`config.mk`:
```
export PLATFORM = ihp-sg13g2
export DESIGN_NAME = trapezoid_bank_seq_flat
export DESIGN_NICKNAME = d
export VERILOG_FILES = /design/src/rtl/trapezoid_bank_seq_if.sv /design/src/rtl/trapezoid_bank_seq.sv /design/src/flat_wrapper.sv
export SDC_FILE = /design/constraint.sdc
export NUM_CORES = 1
export LEC_CHECK = 0
export BUFFER_PORTS_ARGS = -buffer_cell sg13g2_buf_2
export CAP_MARGIN = 10
export CORE_MARGIN = 20
export CORE_UTILIZATION = 30
export CTS_CLUSTER_DIAMETER = 30
export DETAILED_ROUTE_END_ITERATION = 8
export SLEW_MARGIN = 15
export SYNTH_ARGS = -nofsm -noshare
export SYNTH_HDL_FRONTEND = slang
export SYNTH_SLANG_ARGS = --single-unit
```
`constraint.sdc`:
```
create_clock -name clk -period 7.3 [get_ports clk]
set_input_delay 0 -clock clk [delete_from_list [all_inputs] [get_ports clk]]
set_output_delay 0 -clock clk [all_outputs]
set_load 0.02 [all_outputs]
```
`src/rtl/trapezoid_bank_seq_if.sv`:
```
// Request/result bundle between the input scaling stage, the trapezoid
// membership bank and the rule engine.
interface trapezoid_bank_seq_if #(
    parameter int DATA_W = 8,
    parameter int MU_W   = 16,
    parameter int N_MF   = 4
) ();
    logic                     start;
    logic [DATA_W-1:0]        x;
    logic [N_MF*DATA_W-1:0]   a_i;
    logic [N_MF*DATA_W-1:0]   b_i;
    logic [N_MF*DATA_W-1:0]   c_i;
    logic [N_MF*DATA_W-1:0]   d_i;
    logic                     busy;
    logic                     done;
    logic [N_MF*MU_W-1:0]     mu_o;
    logic [N_MF-1:0]          err_o;

    // Requester side: issues the crisp input and MF breakpoints.
    modport master (
        output start, x, a_i, b_i, c_i, d_i,
        input  busy, done, mu_o, err_o
    );

    // Evaluator side.
    modport slave (
        input  start, x, a_i, b_i, c_i, d_i,
        output busy, done, mu_o, err_o
    );
endinterface

```
`src/rtl/trapezoid_bank_seq.sv`:
```
// Sequential trapezoidal/triangular membership bank. One MF is classified
// per cycle; sloped MFs go through a single shared restoring divider that
// produces one quotient bit per cycle. The μ vector is published atomically.
module trapezoid_bank_seq #(
    parameter int DATA_W = 8,
    parameter int MU_W   = 16,
    parameter int N_MF   = 4
) (
    input  logic                 clk,
    input  logic                 rst,
    trapezoid_bank_seq_if.slave  bus
);
    localparam int IDX_W = (N_MF > 1) ? $clog2(N_MF) : 1;
    localparam int CNT_W = $clog2(MU_W);
    localparam int NUM_W = DATA_W + 1;
    localparam int REM_W = DATA_W + 2;
    localparam int Q_W   = MU_W - 1;

    localparam logic [MU_W-1:0]  MU_ONE   = {1'b0, {(MU_W-1){1'b1}}};
    localparam logic [IDX_W-1:0] IDX_LAST = IDX_W'(N_MF - 1);
    localparam logic [CNT_W-1:0] CNT_LAST = CNT_W'(MU_W - 2);

    typedef enum logic [1:0] {
        ST_IDLE,
        ST_CLASSIFY,
        ST_DIVIDE,
        ST_FINISH
    } state_t;

    state_t state_reg, state_next;

    // Unpacked views of the live breakpoint buses.
    logic signed [DATA_W-1:0] a_in [N_MF];
    logic signed [DATA_W-1:0] b_in [N_MF];
    logic signed [DATA_W-1:0] c_in [N_MF];
    logic signed [DATA_W-1:0] d_in [N_MF];

    // Snapshot of the request taken when start is accepted.
    logic signed [DATA_W-1:0] x_reg;
    logic signed [DATA_W-1:0] a_reg [N_MF];
    logic signed [DATA_W-1:0] b_reg [N_MF];
    logic signed [DATA_W-1:0] c_reg [N_MF];
    logic signed [DATA_W-1:0] d_reg [N_MF];

    // Working and published results.
    logic [MU_W-1:0]  mu_work_reg [N_MF];
    logic [N_MF-1:0]  err_work_reg;
    logic [MU_W-1:0]  mu_o_reg [N_MF];
    logic [N_MF-1:0]  err_o_reg;
    logic             busy_reg;
    logic             done_reg;
    logic [IDX_W-1:0] idx_reg;

    // Shared divider state.
    logic [REM_W-1:0] rem_reg;
    logic [NUM_W-1:0] den_reg;
    logic [Q_W-1:0]   quo_reg;
    logic [CNT_W-1:0] cnt_reg;

    // Classifier results for the MF at idx_reg.
    logic signed [DATA_W-1:0] a_sel, b_sel, c_sel, d_sel;
    logic [NUM_W-1:0] ext_x, ext_a, ext_b, ext_c, ext_d;
    logic             cls_err;
    logic             cls_div;
    logic [MU_W-1:0]  cls_mu;
    logic [NUM_W-1:0] num_calc;
    logic [NUM_W-1:0] den_calc;

    // Divider step results.
    logic [REM_W-1:0] rem_sh;
    logic [REM_W-1:0] den_ext;
    logic             rem_ge;
    logic [REM_W-1:0] rem_nx;
    logic [Q_W-1:0]   quo_nx;

    // FSM strobes to the datapath.
    logic load_req;
    logic cls_write;
    logic div_load;
    logic div_step;
    logic div_write;
    logic idx_inc;
    logic fin;

    logic last_mf;

    generate
        for (genvar gi = 0; gi < N_MF; gi++) begin : g_unpack
            assign a_in[gi] = bus.a_i[gi*DATA_W +: DATA_W];
            assign b_in[gi] = bus.b_i[gi*DATA_W +: DATA_W];
            assign c_in[gi] = bus.c_i[gi*DATA_W +: DATA_W];
            assign d_in[gi] = bus.d_i[gi*DATA_W +: DATA_W];
            assign bus.mu_o[gi*MU_W +: MU_W] = mu_o_reg[gi];
        end
    endgenerate

    assign bus.err_o = err_o_reg;
    assign bus.busy  = busy_reg;
    assign bus.done  = done_reg;

    assign a_sel   = a_reg[idx_reg];
    assign b_sel   = b_reg[idx_reg];
    assign c_sel   = c_reg[idx_reg];
    assign d_sel   = d_reg[idx_reg];
    assign last_mf = (idx_reg == IDX_LAST);

    // Region test for the current MF; first matching region wins.
    always_comb begin
        ext_x    = {x_reg[DATA_W-1], x_reg};
        ext_a    = {a_sel[DATA_W-1], a_sel};
        ext_b    = {b_sel[DATA_W-1], b_sel};
        ext_c    = {c_sel[DATA_W-1], c_sel};
        ext_d    = {d_sel[DATA_W-1], d_sel};
        cls_err  = 1'b0;
        cls_div  = 1'b0;
        cls_mu   = '0;
        num_calc = '0;
        den_calc = '0;
        if (!((a_sel <= b_sel) && (b_sel <= c_sel) && (c_sel <= d_sel))) begin
            cls_err = 1'b1;
        end else if ((x_reg <= a_sel) || (x_reg >= d_sel)) begin
            cls_mu = '0;
        end else if ((x_reg >= b_sel) && (x_reg <= c_sel)) begin
            cls_mu = MU_ONE;
        end else if (x_reg < b_sel) begin
            // Rising edge: differences are positive and fit DATA_W+1 bits.
            cls_div  = 1'b1;
            num_calc = ext_x - ext_a;
            den_calc = ext_b - ext_a;
        end else begin
            cls_div  = 1'b1;
            num_calc = ext_d - ext_x;
            den_calc = ext_d - ext_c;
        end
    end

    // One restoring-division step; num<den keeps rem below 2*den.
    always_comb begin
        rem_sh  = rem_reg << 1;
        den_ext = {1'b0, den_reg};
        rem_ge  = (rem_sh >= den_ext);
        rem_nx  = rem_ge ? (rem_sh - den_ext) : rem_sh;
        quo_nx  = (quo_reg << 1) | Q_W'(rem_ge);
    end

    // State register.
    always_ff @(posedge clk) begin
        if (rst) begin
            state_reg <= ST_IDLE;
        end else begin
            state_reg <= state_next;
        end
    end

    // Next-state logic and datapath strobes.
    always_comb begin
        state_next = state_reg;
        load_req   = 1'b0;
        cls_write  = 1'b0;
        div_load   = 1'b0;
        div_step   = 1'b0;
        div_write  = 1'b0;
        idx_inc    = 1'b0;
        fin        = 1'b0;
        unique case (state_reg)
            ST_IDLE: begin
                if (bus.start) begin
                    load_req   = 1'b1;
                    state_next = ST_CLASSIFY;
                end
            end
            ST_CLASSIFY: begin
                if (cls_div) begin
                    div_load   = 1'b1;
                    state_next = ST_DIVIDE;
                end else begin
                    cls_write = 1'b1;
                    if (last_mf) begin
                        state_next = ST_FINISH;
                    end else begin
                        idx_inc = 1'b1;
                    end
                end
            end
            ST_DIVIDE: begin
                div_step = 1'b1;
                if (cnt_reg == CNT_LAST) begin
                    div_write = 1'b1;
                    if (last_mf) begin
                        state_next = ST_FINISH;
                    end else begin
                        idx_inc    = 1'b1;
                        state_next = ST_CLASSIFY;
                    end
                end
            end
            ST_FINISH: begin
                fin        = 1'b1;
                state_next = ST_IDLE;
            end
            default: state_next = ST_IDLE;
        endcase
    end

    // Snapshot, working results, divider and published outputs.
    always_ff @(posedge clk) begin
        if (rst) begin
            x_reg        <= '0;
            err_work_reg <= '0;
            err_o_reg    <= '0;
            busy_reg     <= 1'b0;
            done_reg     <= 1'b0;
            idx_reg      <= '0;
            rem_reg      <= '0;
            den_reg      <= '0;
            quo_reg      <= '0;
            cnt_reg      <= '0;
            for (int k = 0; k < N_MF; k++) begin
                a_reg[k]       <= '0;
                b_reg[k]       <= '0;
                c_reg[k]       <= '0;
                d_reg[k]       <= '0;
                mu_work_reg[k] <= '0;
                mu_o_reg[k]    <= '0;
            end
        end else begin
            done_reg <= fin;
            if (load_req) begin
                x_reg        <= bus.x;
                err_work_reg <= '0;
                idx_reg      <= '0;
                busy_reg     <= 1'b1;
                for (int k = 0; k < N_MF; k++) begin
                    a_reg[k]       <= a_in[k];
                    b_reg[k]       <= b_in[k];
                    c_reg[k]       <= c_in[k];
                    d_reg[k]       <= d_in[k];
                    mu_work_reg[k] <= '0;
                end
            end
            if (cls_write) begin
                mu_work_reg[idx_reg]  <= cls_mu;
                err_work_reg[idx_reg] <= cls_err;
            end
            if (div_load) begin
                rem_reg <= {1'b0, num_calc};
                // Region tests already ensure den>0; guard against a zero divisor anyway.
                den_reg <= (den_calc == '0) ? NUM_W'(1) : den_calc;
                quo_reg <= '0;
                cnt_reg <= '0;
            end
            if (div_step) begin
                rem_reg <= rem_nx;
                quo_reg <= quo_nx;
                cnt_reg <= cnt_reg + CNT_W'(1);
            end
            if (div_write) begin
                mu_work_reg[idx_reg] <= {1'b0, quo_nx};
            end
            if (idx_inc) begin
                idx_reg <= idx_reg + IDX_W'(1);
            end
            if (fin) begin
                busy_reg  <= 1'b0;
                err_o_reg <= err_work_reg;
                for (int k = 0; k < N_MF; k++) begin
                    mu_o_reg[k] <= mu_work_reg[k];
                end
            end
        end
    end
endmodule

```
`src/flat_wrapper.sv`:
```
// flat-port wrapper written by rule: the top's interface ports become plain ports
module trapezoid_bank_seq_flat 
#(
    parameter int DATA_W = 8,
    parameter int MU_W   = 16,
    parameter int N_MF   = 4
)
  (clk, rst, bus_start, bus_x, bus_a_i, bus_b_i, bus_c_i, bus_d_i, bus_busy, bus_done, bus_mu_o, bus_err_o);
  trapezoid_bank_seq_if #(.DATA_W(DATA_W), .MU_W(MU_W), .N_MF(N_MF)) bus_i ();
  input  logic clk;
  input  logic rst;
  input wire logic [$bits(bus_i.start)-1:0] bus_start;
  input wire logic [$bits(bus_i.x)-1:0] bus_x;
  input wire logic [$bits(bus_i.a_i)-1:0] bus_a_i;
  input wire logic [$bits(bus_i.b_i)-1:0] bus_b_i;
  input wire logic [$bits(bus_i.c_i)-1:0] bus_c_i;
  input wire logic [$bits(bus_i.d_i)-1:0] bus_d_i;
  output wire logic [$bits(bus_i.busy)-1:0] bus_busy;
  output wire logic [$bits(bus_i.done)-1:0] bus_done;
  output wire logic [$bits(bus_i.mu_o)-1:0] bus_mu_o;
  output wire logic [$bits(bus_i.err_o)-1:0] bus_err_o;
  assign bus_i.start = bus_start;
  assign bus_i.x = bus_x;
  assign bus_i.a_i = bus_a_i;
  assign bus_i.b_i = bus_b_i;
  assign bus_i.c_i = bus_c_i;
  assign bus_i.d_i = bus_d_i;
  assign bus_busy = bus_i.busy;
  assign bus_done = bus_i.done;
  assign bus_mu_o = bus_i.mu_o;
  assign bus_err_o = bus_i.err_o;
  trapezoid_bank_seq #(.DATA_W(DATA_W), .MU_W(MU_W), .N_MF(N_MF)) u_core (.clk(clk), .rst(rst), .bus(bus_i));
endmodule
```
==> summary.md, run 1 <==
| Metric | Value |
|---|---|
| Largest net degree at the start of global routing | 17 |
| Die span in x | 356.4 microns |
| DRC Markers | 0 |
| Pint | 4820 uW |
| CP Capture Type | flip-flop |
| GRT Util Overall | 0.07063 |
| Post-synth top flop | dfrbpq_1 |
| N_taps | 0 |
| CP arrival | 3.97 ns |
| Synth Area per Inst | 16.82 sq um |
| Synth cell types | 43 |
| Sum of negative setup slack | 0 ns |
| RSZ-0062 raised after global routing | no |
| Vias in the first global route | 14.79k |
| VDD IR max | 4.713 mV |
| Die Area | 0.1270 sq mm |
| Clock tree buffer depth | 3 |
| Total wire length | 70.00 mm |
| Syn. warnings | 1 |
| Row count | 82 |
| FMAX | 264.6 MHz |
| Worst-skew pair later-pin latency | 0.32 ns |
| First-pass GRT wire length | 105.5 mm |
| Clock power frac | 0.492 |
| Final setup viols | 0 |
| Synth Register Bits | 307 |
| Worst r2r dst | u_core.mu_work_reg[3][13]$_SDFFCE_PN0P_ |
| FILL cells | 5794 |
| Crit path time final | 3.780 ns |
| DRT Pass-1 Iters | 5 |
| Routed wl Metal4 | 2.524 mm |
| Length in cells of the worst reg-to-reg path | 15 |
| Gr ovfl total | 0 |
| Area grow syn2layout | 34.86% |
| Final critical-path share of the clock period | 0.5178 |
| Hold WC Path Type | primary input to flip-flop |
| Critical path required time | 7.49 ns |
| Max-Slew Margin vs Limit | 0.8116 |
| Via count | 14.12k |
| CTS H-Tree Depth | 4 |
| CTS tree | done |
| Seq/Total Area, Yosys | 0.5009 |
| Detailed Place HPWL | 52.37 mm |
| Crit Path Class | flip-flop to flip-flop |
| CTS Root Cell | buf_16 |
| Share of power burned in registers | 0.402 |
| Die height | 356.4 microns |
| Sw frac | 0.1903 |
| Routed Antenna Nets | 0 |
| Initial antenna violation count | 0 |
| Psw | 1133 uW |
| N_diodes | 0 |
| Cell area after synthesis | 0.03003 sq mm |
| Cell count after synthesis | 1785 |
| Worst hold slack | 0.1198 ns |
| CTS Sinks | 307 |
| Leak | 3.899 uW |
| CP Launch Type | flip-flop |
| Multi-input gate area | 0.01239 sq mm |
| Outcome | complete, but fails checks |
| Gpl congestion | 0.5908 |
| Post_cts resized | 0 |
| WL Metal3 | 34.87 mm |
| Fin. Hold Viols | 0 |
| Reg clk slew, reported paths | 0.02 ns |
| Slew @ Worst Pin | 0.4723 ns |
| Drt initial violations | 663 |
| Buffers on Ports | 204 |
| Hold Path Depth | 4 |
| Initial Util | 0.3067 |
| Reg2Reg Setup Slack | 3.52 ns |
| Pwr per Cell Area | 147.1 mW/mm^2 |
| Hold path startpoint | bus_start |
| Hold path endpoint | u_core.c_reg[2][6]$_SDFFCE_PN0P_ |
| Worst-path fanout max | 8 |
| I/O pin total | 209 |
| Max-fanout violation count | 1 |
| Via density | 5.587 |
| Avg WL per Cell | 27.70 microns |
| Comb power frac | 0.106 |
| Setup Skew | 0.01050 ns |
| Pre-CTS setup slack | 3.579 ns |
| Max-cap violations | 0 |
| Proportion of layout cells with a drive suffix above 1 | 0.1389 |
| Register area | 0.01504 sq mm |
| Metal2 WL | 32.61 mm |
| TritonCTS Buffers | 92 |
| Fin nets | 2613 |
| Final setup margin | 3.520 ns |
| Failing checks | max-fanout violations |
| Final max-slew violation count | 0 |
| Core ar. | 0.09790 sq mm |
-- layout by cell type, fill, tap and decap left out, types with 21 or more instances in the layout --
cell type      count
o21ai_1           60
nor2_1            54
buf_16           100
a221oi_1          21
tiehi            307
nand2_1          352
mux2_1            77
dfrbpq_1         307
a21oi_1          198
a21o_1            21
xnor2_1           46
inv_1            110
mux4_1            32
buf_2            204
nand3_1           31
dlygate4sd3_1    137
and2_1            76
a22oi_1           73
nor2b_1           23
nand2b_1          40
buf_1            140
-- layout make-up --
cell class / instances / area share
Tie cell: 311 / 0.05573
Sequential cell: 307 / 0.3714
Clock buffer: 118 / 0.1225
Timing Repair Buffer: 481 / 0.1260
Inverter: 100 / 0.01349
Multi-Input combinational cell: 1181 / 0.3060
Clock inverter: 29 / 0.004883
-- synth_stat cells (5+ instances only) --
cell type,number,share of area
nand4_1,13,0.0047
mux2_1,77,0.047
xor2_1,13,0.0063
nand3_1,31,0.0094
o21ai_1,60,0.018
nor2b_1,23,0.0069
a22oi_1,73,0.026
nand2b_1,40,0.012
dfrbpq_1,307,0.50
buf_8,11,0.0086
mux4_1,32,0.041
buf_1,125,0.030
buf_2,43,0.013
nand2_1,352,0.085
a221oi_1,21,0.010
buf_16,8,0.012
nor2_1,54,0.013
nor3_1,18,0.0054
and2_1,76,0.023
a21oi_1,198,0.060
or2_1,5,0.0015
or3_1,6,0.0025
inv_1,99,0.018
buf_4,8,0.0039
a21o_1,21,0.0089
xnor2_1,46,0.022
-- critical path, cell delays in order (launching register included) --
cell and delay (ns):
dfrbpq_1 0.27, buf_1 0.28, buf_1 0.27, buf_1 0.36
mux4_1 0.41, inv_1 0.08, o21ai_1 0.08, a221oi_1 0.27
o21ai_1 0.14, and2_1 0.10, nor4_2 0.24, and3_2 0.22
a21o_2 0.18, or3_1 0.27, buf_1 0.28, mux2_1 0.21
-- metal layers --
layer | part of all wire | track usage
Metal2 | 0.47 | 0.1555
Metal3 | 0.50 | 0.1269
Metal4 | 0.036 | 0.002650
Metal5 | 0 | 0
-- power by group through the flow --
stage          logic, uW  clock network [uW]  registers, uW
6_report             629                2930           2400
2_1_floorplan        465                   0           2390
5_1_grt              688                3030           2400
3_3_place_gp         561                   0           2410
4_1_cts              620                2940           2400
3_5_place_dp         571                   0           2410
-- worst max-delay path by stage --
stage,end,cells past startpoint
2_1_floorplan,u_core.mu_work_reg[0][10]$_SDFFCE_PN0P_,19
3_3_place_gp,u_core.mu_work_reg[3][11]$_SDFFCE_PN0P_,15
3_5_place_dp,u_core.mu_work_reg[3][13]$_SDFFCE_PN0P_,14
4_1_cts,u_core.mu_work_reg[3][13]$_SDFFCE_PN0P_,15
5_1_grt,u_core.mu_work_reg[3][8]$_SDFFCE_PN0P_,15
6_report,u_core.mu_work_reg[3][13]$_SDFFCE_PN0P_,15
-- per-stage QoR --
step / power, uW / instance area (sq um) / util / std cells
6_report: 5957 / 40500 / 0.4137 / 2527
5_1_grt: 6117 / 40500 / 0.4137 / 2527
4_1_cts: 5961 / 40500 / 0.4137 / 2527
3_5_place_dp: 2984 / 33100 / 0.3381 / 2243
3_3_place_gp: 2973 / 33100 / 0.3381 / 2243
2_1_floorplan: 2858 / 32270 / - / 2094
-- repair_timing --
item,in CTS,in global routing
hold buffers,137,0
endpoints found under the hold margin,137,0
setup buffers,0,0
-- cell families (layout without fill, tap and decap cells) --
| logic type | count (synthesis) | in the layout | synth area share |
|---|---|---|---|
| mux | 109 | 109 | 0.08713 |
| simple gates | 637 | 637 | 0.1722 |
| xor+xnor | 59 | 59 | 0.02852 |
| compound gates | 376 | 376 | 0.1248 |
| flops | 307 | 307 | 0.5009 |
| other cells | 2 | 311 | 0.0004834 |
| buf+inv | 295 | 728 | 0.08598 |
(Power assumes the default switching activity.)
==> run 2: changes to the inputs <==
Clock period 7.3 ns to 3.78 ns, I/O delays scaled along.
==> summary.md, run 2 (synthesized netlist as in run 1, its figures left out) <==
| Metric | Value |
|---|---|
| Outcome | complete, but fails checks |
| Failing checks | max-fanout violations |
| Row count | 82 |
| CP arrival | 3.53 ns |
| PnR Total Power | 11970 uW |
| Vias in the first global route | 14.76k |
| Register area | 0.01504 sq mm |
| Gpl congestion | 0.5888 |
| Via count | 14.38k |
| N_taps | 0 |
| Setup Skew | 0.008638 ns |
| CTS Root Cell | buf_16 |
| VDD IR max | 4.450 mV |
| Leak | 3.886 uW |
| First-pass GRT wire length | 107.0 mm |
| Core ar. | 0.09790 sq mm |
| Critical path required time | 3.98 ns |
| Max incr delay on CP | 0.30 ns |
| Area grow syn2layout | 36.72% |
| Fin. Hold Viols | 0 |
| Sum of negative setup slack | 0 ns |
| Metal2 WL | 34.47 mm |
| Post-CTS Hold Buffers | 137 |
| Gr ovfl total | 0 |
| Fin nets | 2625 |
| Initial antenna violation count | 0 |
| Proportion of layout cells with a drive suffix above 1 | 0.1419 |
| Avg WL per Cell | 28.10 microns |
| Pwr per Cell Area | 291.4 mW/mm^2 |
| FILL cells | 5705 |
| Crit-path slowest cell | dfrbpq_1 |
| Pint | 9685 uW |
| Final critical-path share of the clock period | 0.8808 |
| Worst-skew pair later-pin latency | 0.33 ns |
| Detailed Place HPWL | 52.96 mm |
| Via density | 5.637 |
| Drt initial violations | 747 |
| Commonest non-fill, non-tap cell in the layout | nand2_1 |
| Buffers on Ports | 204 |
| FMAX | 300.4 MHz |
| Worst-path fanout max | 8 |
| DRC Markers | 0 |
| Design area | 0.04106 sq mm |
| CP Cell Sequence | buf_2, buf_2, mux4_1, nand2b_1, nand3_1, nand3_1, a21o_1, a21oi_1, nor4_2, and3_2, a21o_2, or3_1, buf_1, mux2_1 |
| Max-fanout violation count | 1 |
| CTS H-Tree Depth | 4 |
| Crit path time final | 3.329 ns |
| CP Capture Type | flip-flop |
| Reg clk slew, reported paths | 0.02 ns |
| Hold WC Path Type | primary input to flip-flop |
| Placed Area | 0.03315 sq mm |
| Hold path startpoint | bus_start |
| GRT Util Overall | 0.07236 |
| Total wire length | 71.68 mm |
| N_diodes | 0 |
| CTS tree | done |
| CTS Sinks | 307 |
| CP Launch Type | flip-flop |
| WL Metal3 | 34.65 mm |
| Max-Slew Margin vs Limit | 0.8303 |
| Psw | 2278 uW |
| # Post-CTS Setup Buffers | 0 |
| Final max-slew violation count | 0 |
| Initial Util | 0.3067 |
| TritonCTS Buffers | 99 |
| RSZ-0062 raised after global routing | no |
| Clock tree buffer depth | 3 |
| Die height | 356.4 microns |
| Crit Path Class | flip-flop to flip-flop |
| DRT Pass-1 Iters | 5 |
| Largest net degree at the start of global routing | 17 |
| Multi-input gate area | 0.01239 sq mm |
| Die Area | 0.1270 sq mm |
| Max-cap violations | 0 |
| Comb power frac | 0.102 |
| Final Core Density | 0.4194 |
| Sw frac | 0.1904 |
| Die span in x | 356.4 microns |
| Routed wl Metal4 | 2.560 mm |
| Slew @ Worst Pin | 0.4254 ns |
| Post_cts resized | 0 |
| Clock power frac | 0.511 |
| Share of power burned in registers | 0.387 |
| Final setup viols | 0 |
| I/O pin total | 209 |
| Routed Antenna Nets | 0 |
| Commonest non-fill, non-tap cells in the layout | nand2_1 (352), dfrbpq_1 (307), tiehi (307), buf_2 (207), a21oi_1 (198) |
-- run 2: path summary, 6_finish.rpt --
path	endpoint	slack, ns	cells past startpoint
worst max-delay path	u_core.mu_work_reg[3][9]$_SDFFCE_PN0P_	0.45	14
worst min-delay path	u_core.c_reg[1][4]$_SDFFCE_PN0P_	0.11	4
worst max register to register	u_core.mu_work_reg[3][9]$_SDFFCE_PN0P_	0.45	14
worst min register to register	u_core.bus.err_o[3]$_SDFFE_PP0P_	0.29	2
-- run 2: power groups by stage --
stage / logic (uW) / registers, uW / clock network (uW)
after global placement: 1080 / 4660 / 0
after floorplan: 897 / 4620 / 0
after CTS: 1200 / 4630 / 6150
after detailed placement: 1100 / 4660 / 0
final: 1220 / 4630 / 6110
after global routing: 1340 / 4640 / 6300
-- run 2: metal layers --
| layer | GRT usage | share of wire | vias up |
|---|---|---|---|
| Metal5 | 0 | 0 | - |
| Metal4 | 0.002750 | 0.036 | 0 |
| Metal3 | 0.1257 | 0.48 | 375 |
| Metal2 | 0.1647 | 0.48 | 6603 |
| Metal1 | - | - | 7402 |
-- run 2: layout make-up --
class,instances,share of cell area
inverter,100,0.01330
sequential,307,0.3663
timing repair buffer,486,0.1253
multi-input combinational,1181,0.3019
clock inverter,44,0.007159
tie,311,0.05497
clock buffer,122,0.1311
-- run 2: critical path, delay by kind of cell (launching register included) --
kind | cells | cell delay, ns
simple gates | 6 | 1.23
buf+inv | 3 | 0.78
mux | 2 | 0.51
compound gates | 3 | 0.39
flops | 1 | 0.30
-- run 2: through the flow --
| stage | hold WS (ns) | setup slack (ns) | std cells |
|---|---|---|---|
| 2_1_floorplan | 0.1058 | 1.461 | 2094 |
| 3_5_place_dp | 0.1780 | 0.5223 | 2248 |
| 5_1_grt | 0.09498 | 0.2523 | 2551 |
| 3_3_place_gp | 0.1771 | 0.6365 | 2248 |
| 4_1_cts | 0.06007 | 0.4969 | 2551 |
| 6_report | 0.1132 | 0.4507 | 2551 |
==> run 3: changes to the inputs <==
Settings changed: REMOVE_ABC_BUFFERS set to 1.
==> summary.md, run 3 (synthesized netlist as in run 1, its figures left out) <==
| Metric | Value |
|---|---|
| Outcome | complete, but fails checks |
| Failing checks | max-fanout violations |
| Metal2 Usage GRT | 0.1513 |
| Final Core Density | 0.4151 |
| Worst r2r dst | u_core.mu_work_reg[0][12]$_SDFFCE_PN0P_ |
| N_diodes | 0 |
| Clock tree buffer depth | 3 |
| CP Buf/Inv Count | 2 |
| Pre-CTS setup slack | 0.5541 ns |
| Leak | 3.899 uW |
| Critical path's top delay family | simple AND/OR/NAND/NOR gates |
| Drt initial violations | 566 |
| Reg2Reg Setup Slack | 0.57 ns |
| Final max-slew violation count | 0 |
| CTS tree | done |
| Final critical-path share of the clock period | 0.8495 |
| Final setup viols | 0 |
| Hold Path Depth | 3 |
| Max-cap violations | 0 |
| FMAX | 311.4 MHz |
| GRT Util Overall | 0.07005 |
| Core ar. | 0.09790 sq mm |
| CP Launch Type | flip-flop |
| Pwr per Cell Area | 282.1 mW/mm^2 |
| Proportion of layout cells with a drive suffix above 1 | 0.1429 |
| Total wire length | 68.98 mm |
| Commonest non-fill, non-tap cells in the layout | nand2_1 (352), dfrbpq_1 (307), tiehi (307), buf_2 (208), a21oi_1 (198) |
| Fin. Hold Viols | 0 |
| I/O pin total | 209 |
| TritonCTS Buffers | 95 |
| Crit path time final | 3.211 ns |
| Vias in the first global route | 14.87k |
| Crit-path slowest cell | dfrbpq_1 |
| Reg clk slew, reported paths | 0.02 ns |
| CP arrival | 3.41 ns |
| GRT Metal4 Usage | 0.001690 |
| # Post-CTS Setup Buffers | 0 |
| Setup Skew | 0.01325 ns |
| Area grow syn2layout | 35.33% |
| Detailed Place HPWL | 52.26 mm |
| WL Metal3 | 35.12 mm |
| Max-Slew Margin vs Limit | 0.8122 |
| Most used routing layer in global routing | Metal2 |
| Die span in x | 356.4 microns |
| Grt Metal3 use | 0.1290 |
| Via count | 13.94k |
| DRT Pass-1 Iters | 5 |
| Worst-path fanout max | 8 |
| Hold path endpoint | u_core.c_reg[2][4]$_SDFFCE_PN0P_ |
| Largest net degree at the start of global routing | 17 |
| Hold path startpoint | rst |
| FILL cells | 5738 |
| Slew @ Worst Pin | 0.4708 ns |
| Via density | 5.473 |
| Buffers on Ports | 204 |
| RSZ-0062 raised after global routing | no |
| Metal2 WL | 32.09 mm |
| CP most frequent cell | buf_1 |
| Routed wl Metal4 | 1.737 mm |
| N_taps | 0 |
| Fin cells | 2547 |
| Length in cells of the worst reg-to-reg path | 13 |
| CP Capture Type | flip-flop |
| Gpl congestion | 0.5676 |
| CTS H-Tree Depth | 4 |
| VDD IR max | 4.039 mV |
| Gr ovfl total | 0 |
| Worst hold slack | 0.05415 ns |
| Die height | 356.4 microns |
| First-pass GRT wire length | 105.0 mm |
| CP Cell Sequence | buf_1, mux4_1, nor2b_1, or2_1, a221oi_1, o21ai_1, and2_1, nor4_2, and3_2, a21o_2, or4_1, buf_1, mux2_1 |
| CTS Sinks | 307 |
| Max incr delay on CP | 0.33 ns |
| Max-fanout violation count | 1 |
| Initial antenna violation count | 0 |
| Fin nets | 2629 |
| CTS Root Cell | buf_16 |
| Crit Path Class | flip-flop to flip-flop |
| DRC Markers | 0 |
| Hold WC Path Type | primary input to flip-flop |
| Placed cell count | 2256 |
| Critical path required time | 3.98 ns |
| Avg WL per Cell | 27.08 microns |
| Routed Antenna Nets | 0 |
| Post_cts resized | 0 |
| Sum of negative setup slack | 0 ns |
| Initial Util | 0.3067 |
| Final setup margin | 0.5689 ns |
| Worst-skew pair later-pin latency | 0.32 ns |
| Row count | 82 |
| Die Area | 0.1270 sq mm |
| Commonest non-fill, non-tap cell in the layout | nand2_1 |
run 3: cell types whose count changed in the layout (fill, tap and decap cells not counted):
| cell | change |
|---|---|
| inv_4 | +2 |
| buf_8 | +11 |
| buf_16 | -16 |
| buf_4 | +2 |
| inv_2 | +2 |
| buf_1 | +4 |
| buf_2 | +1 |
| inv_1 | -10 |
run 3: metal layers:
layer,up-vias,share of wire
Metal1,7397,-
Metal2,6251,0.47
Metal3,285,0.51
Metal4,6,0.025
Metal5,-,0.00052
run 3: tightest hold or removal path: stages:
cell and delay (ns):
buf_2 0.10, buf_1 0.18, a21oi_1 0.05
run 3: worst max path at each step:
stage,from,cells past startpoint,endpoint
final,flip-flop,13,u_core.mu_work_reg[0][12]$_SDFFCE_PN0P_
after floorplan,flip-flop,11,u_core.rem_reg[5]$_SDFFE_PP0P_
after CTS,flip-flop,13,u_core.mu_work_reg[2][9]$_SDFFCE_PN0P_
after detailed placement,flip-flop,13,u_core.mu_work_reg[0][11]$_SDFFCE_PN0P_
after global routing,flip-flop,13,u_core.mu_work_reg[2][9]$_SDFFCE_PN0P_
after global placement,flip-flop,13,u_core.mu_work_reg[2][7]$_SDFFCE_PN0P_
run 3: what timing repair did:
action	4_1_cts	5_1_grt
setup endpoints to repair	0	0
hold endpoints to repair	136	0
hold buffers	137	0
run 3: metrics by stage:
| step | instance area (sq um) | total power, uW |
|---|---|---|
| floorplan | 30240 | 5425 |
| global route | 40640 | 11790 |
| detailed placement | 33240 | 5757 |
| CTS | 40640 | 11490 |
| global placement | 33240 | 5737 |
| finish | 40640 | 11460 |
run 3: where the power goes:
group	switching [uW]	internal, uW
logic	663	542
registers	64.8	4570
clock network	1460	4160
run 3: final cells by class:
class	count	area, sq um	area share
clock buffers	116	4892	0.1204
flip-flops and latches	307	15040	0.3701
tie cells	311	2257	0.05554
multi-input cells	1181	12390	0.3050
repair buffers	494	5236	0.1288
clock inverters	38	275.8	0.006786
inverters	100	546.1	0.01344
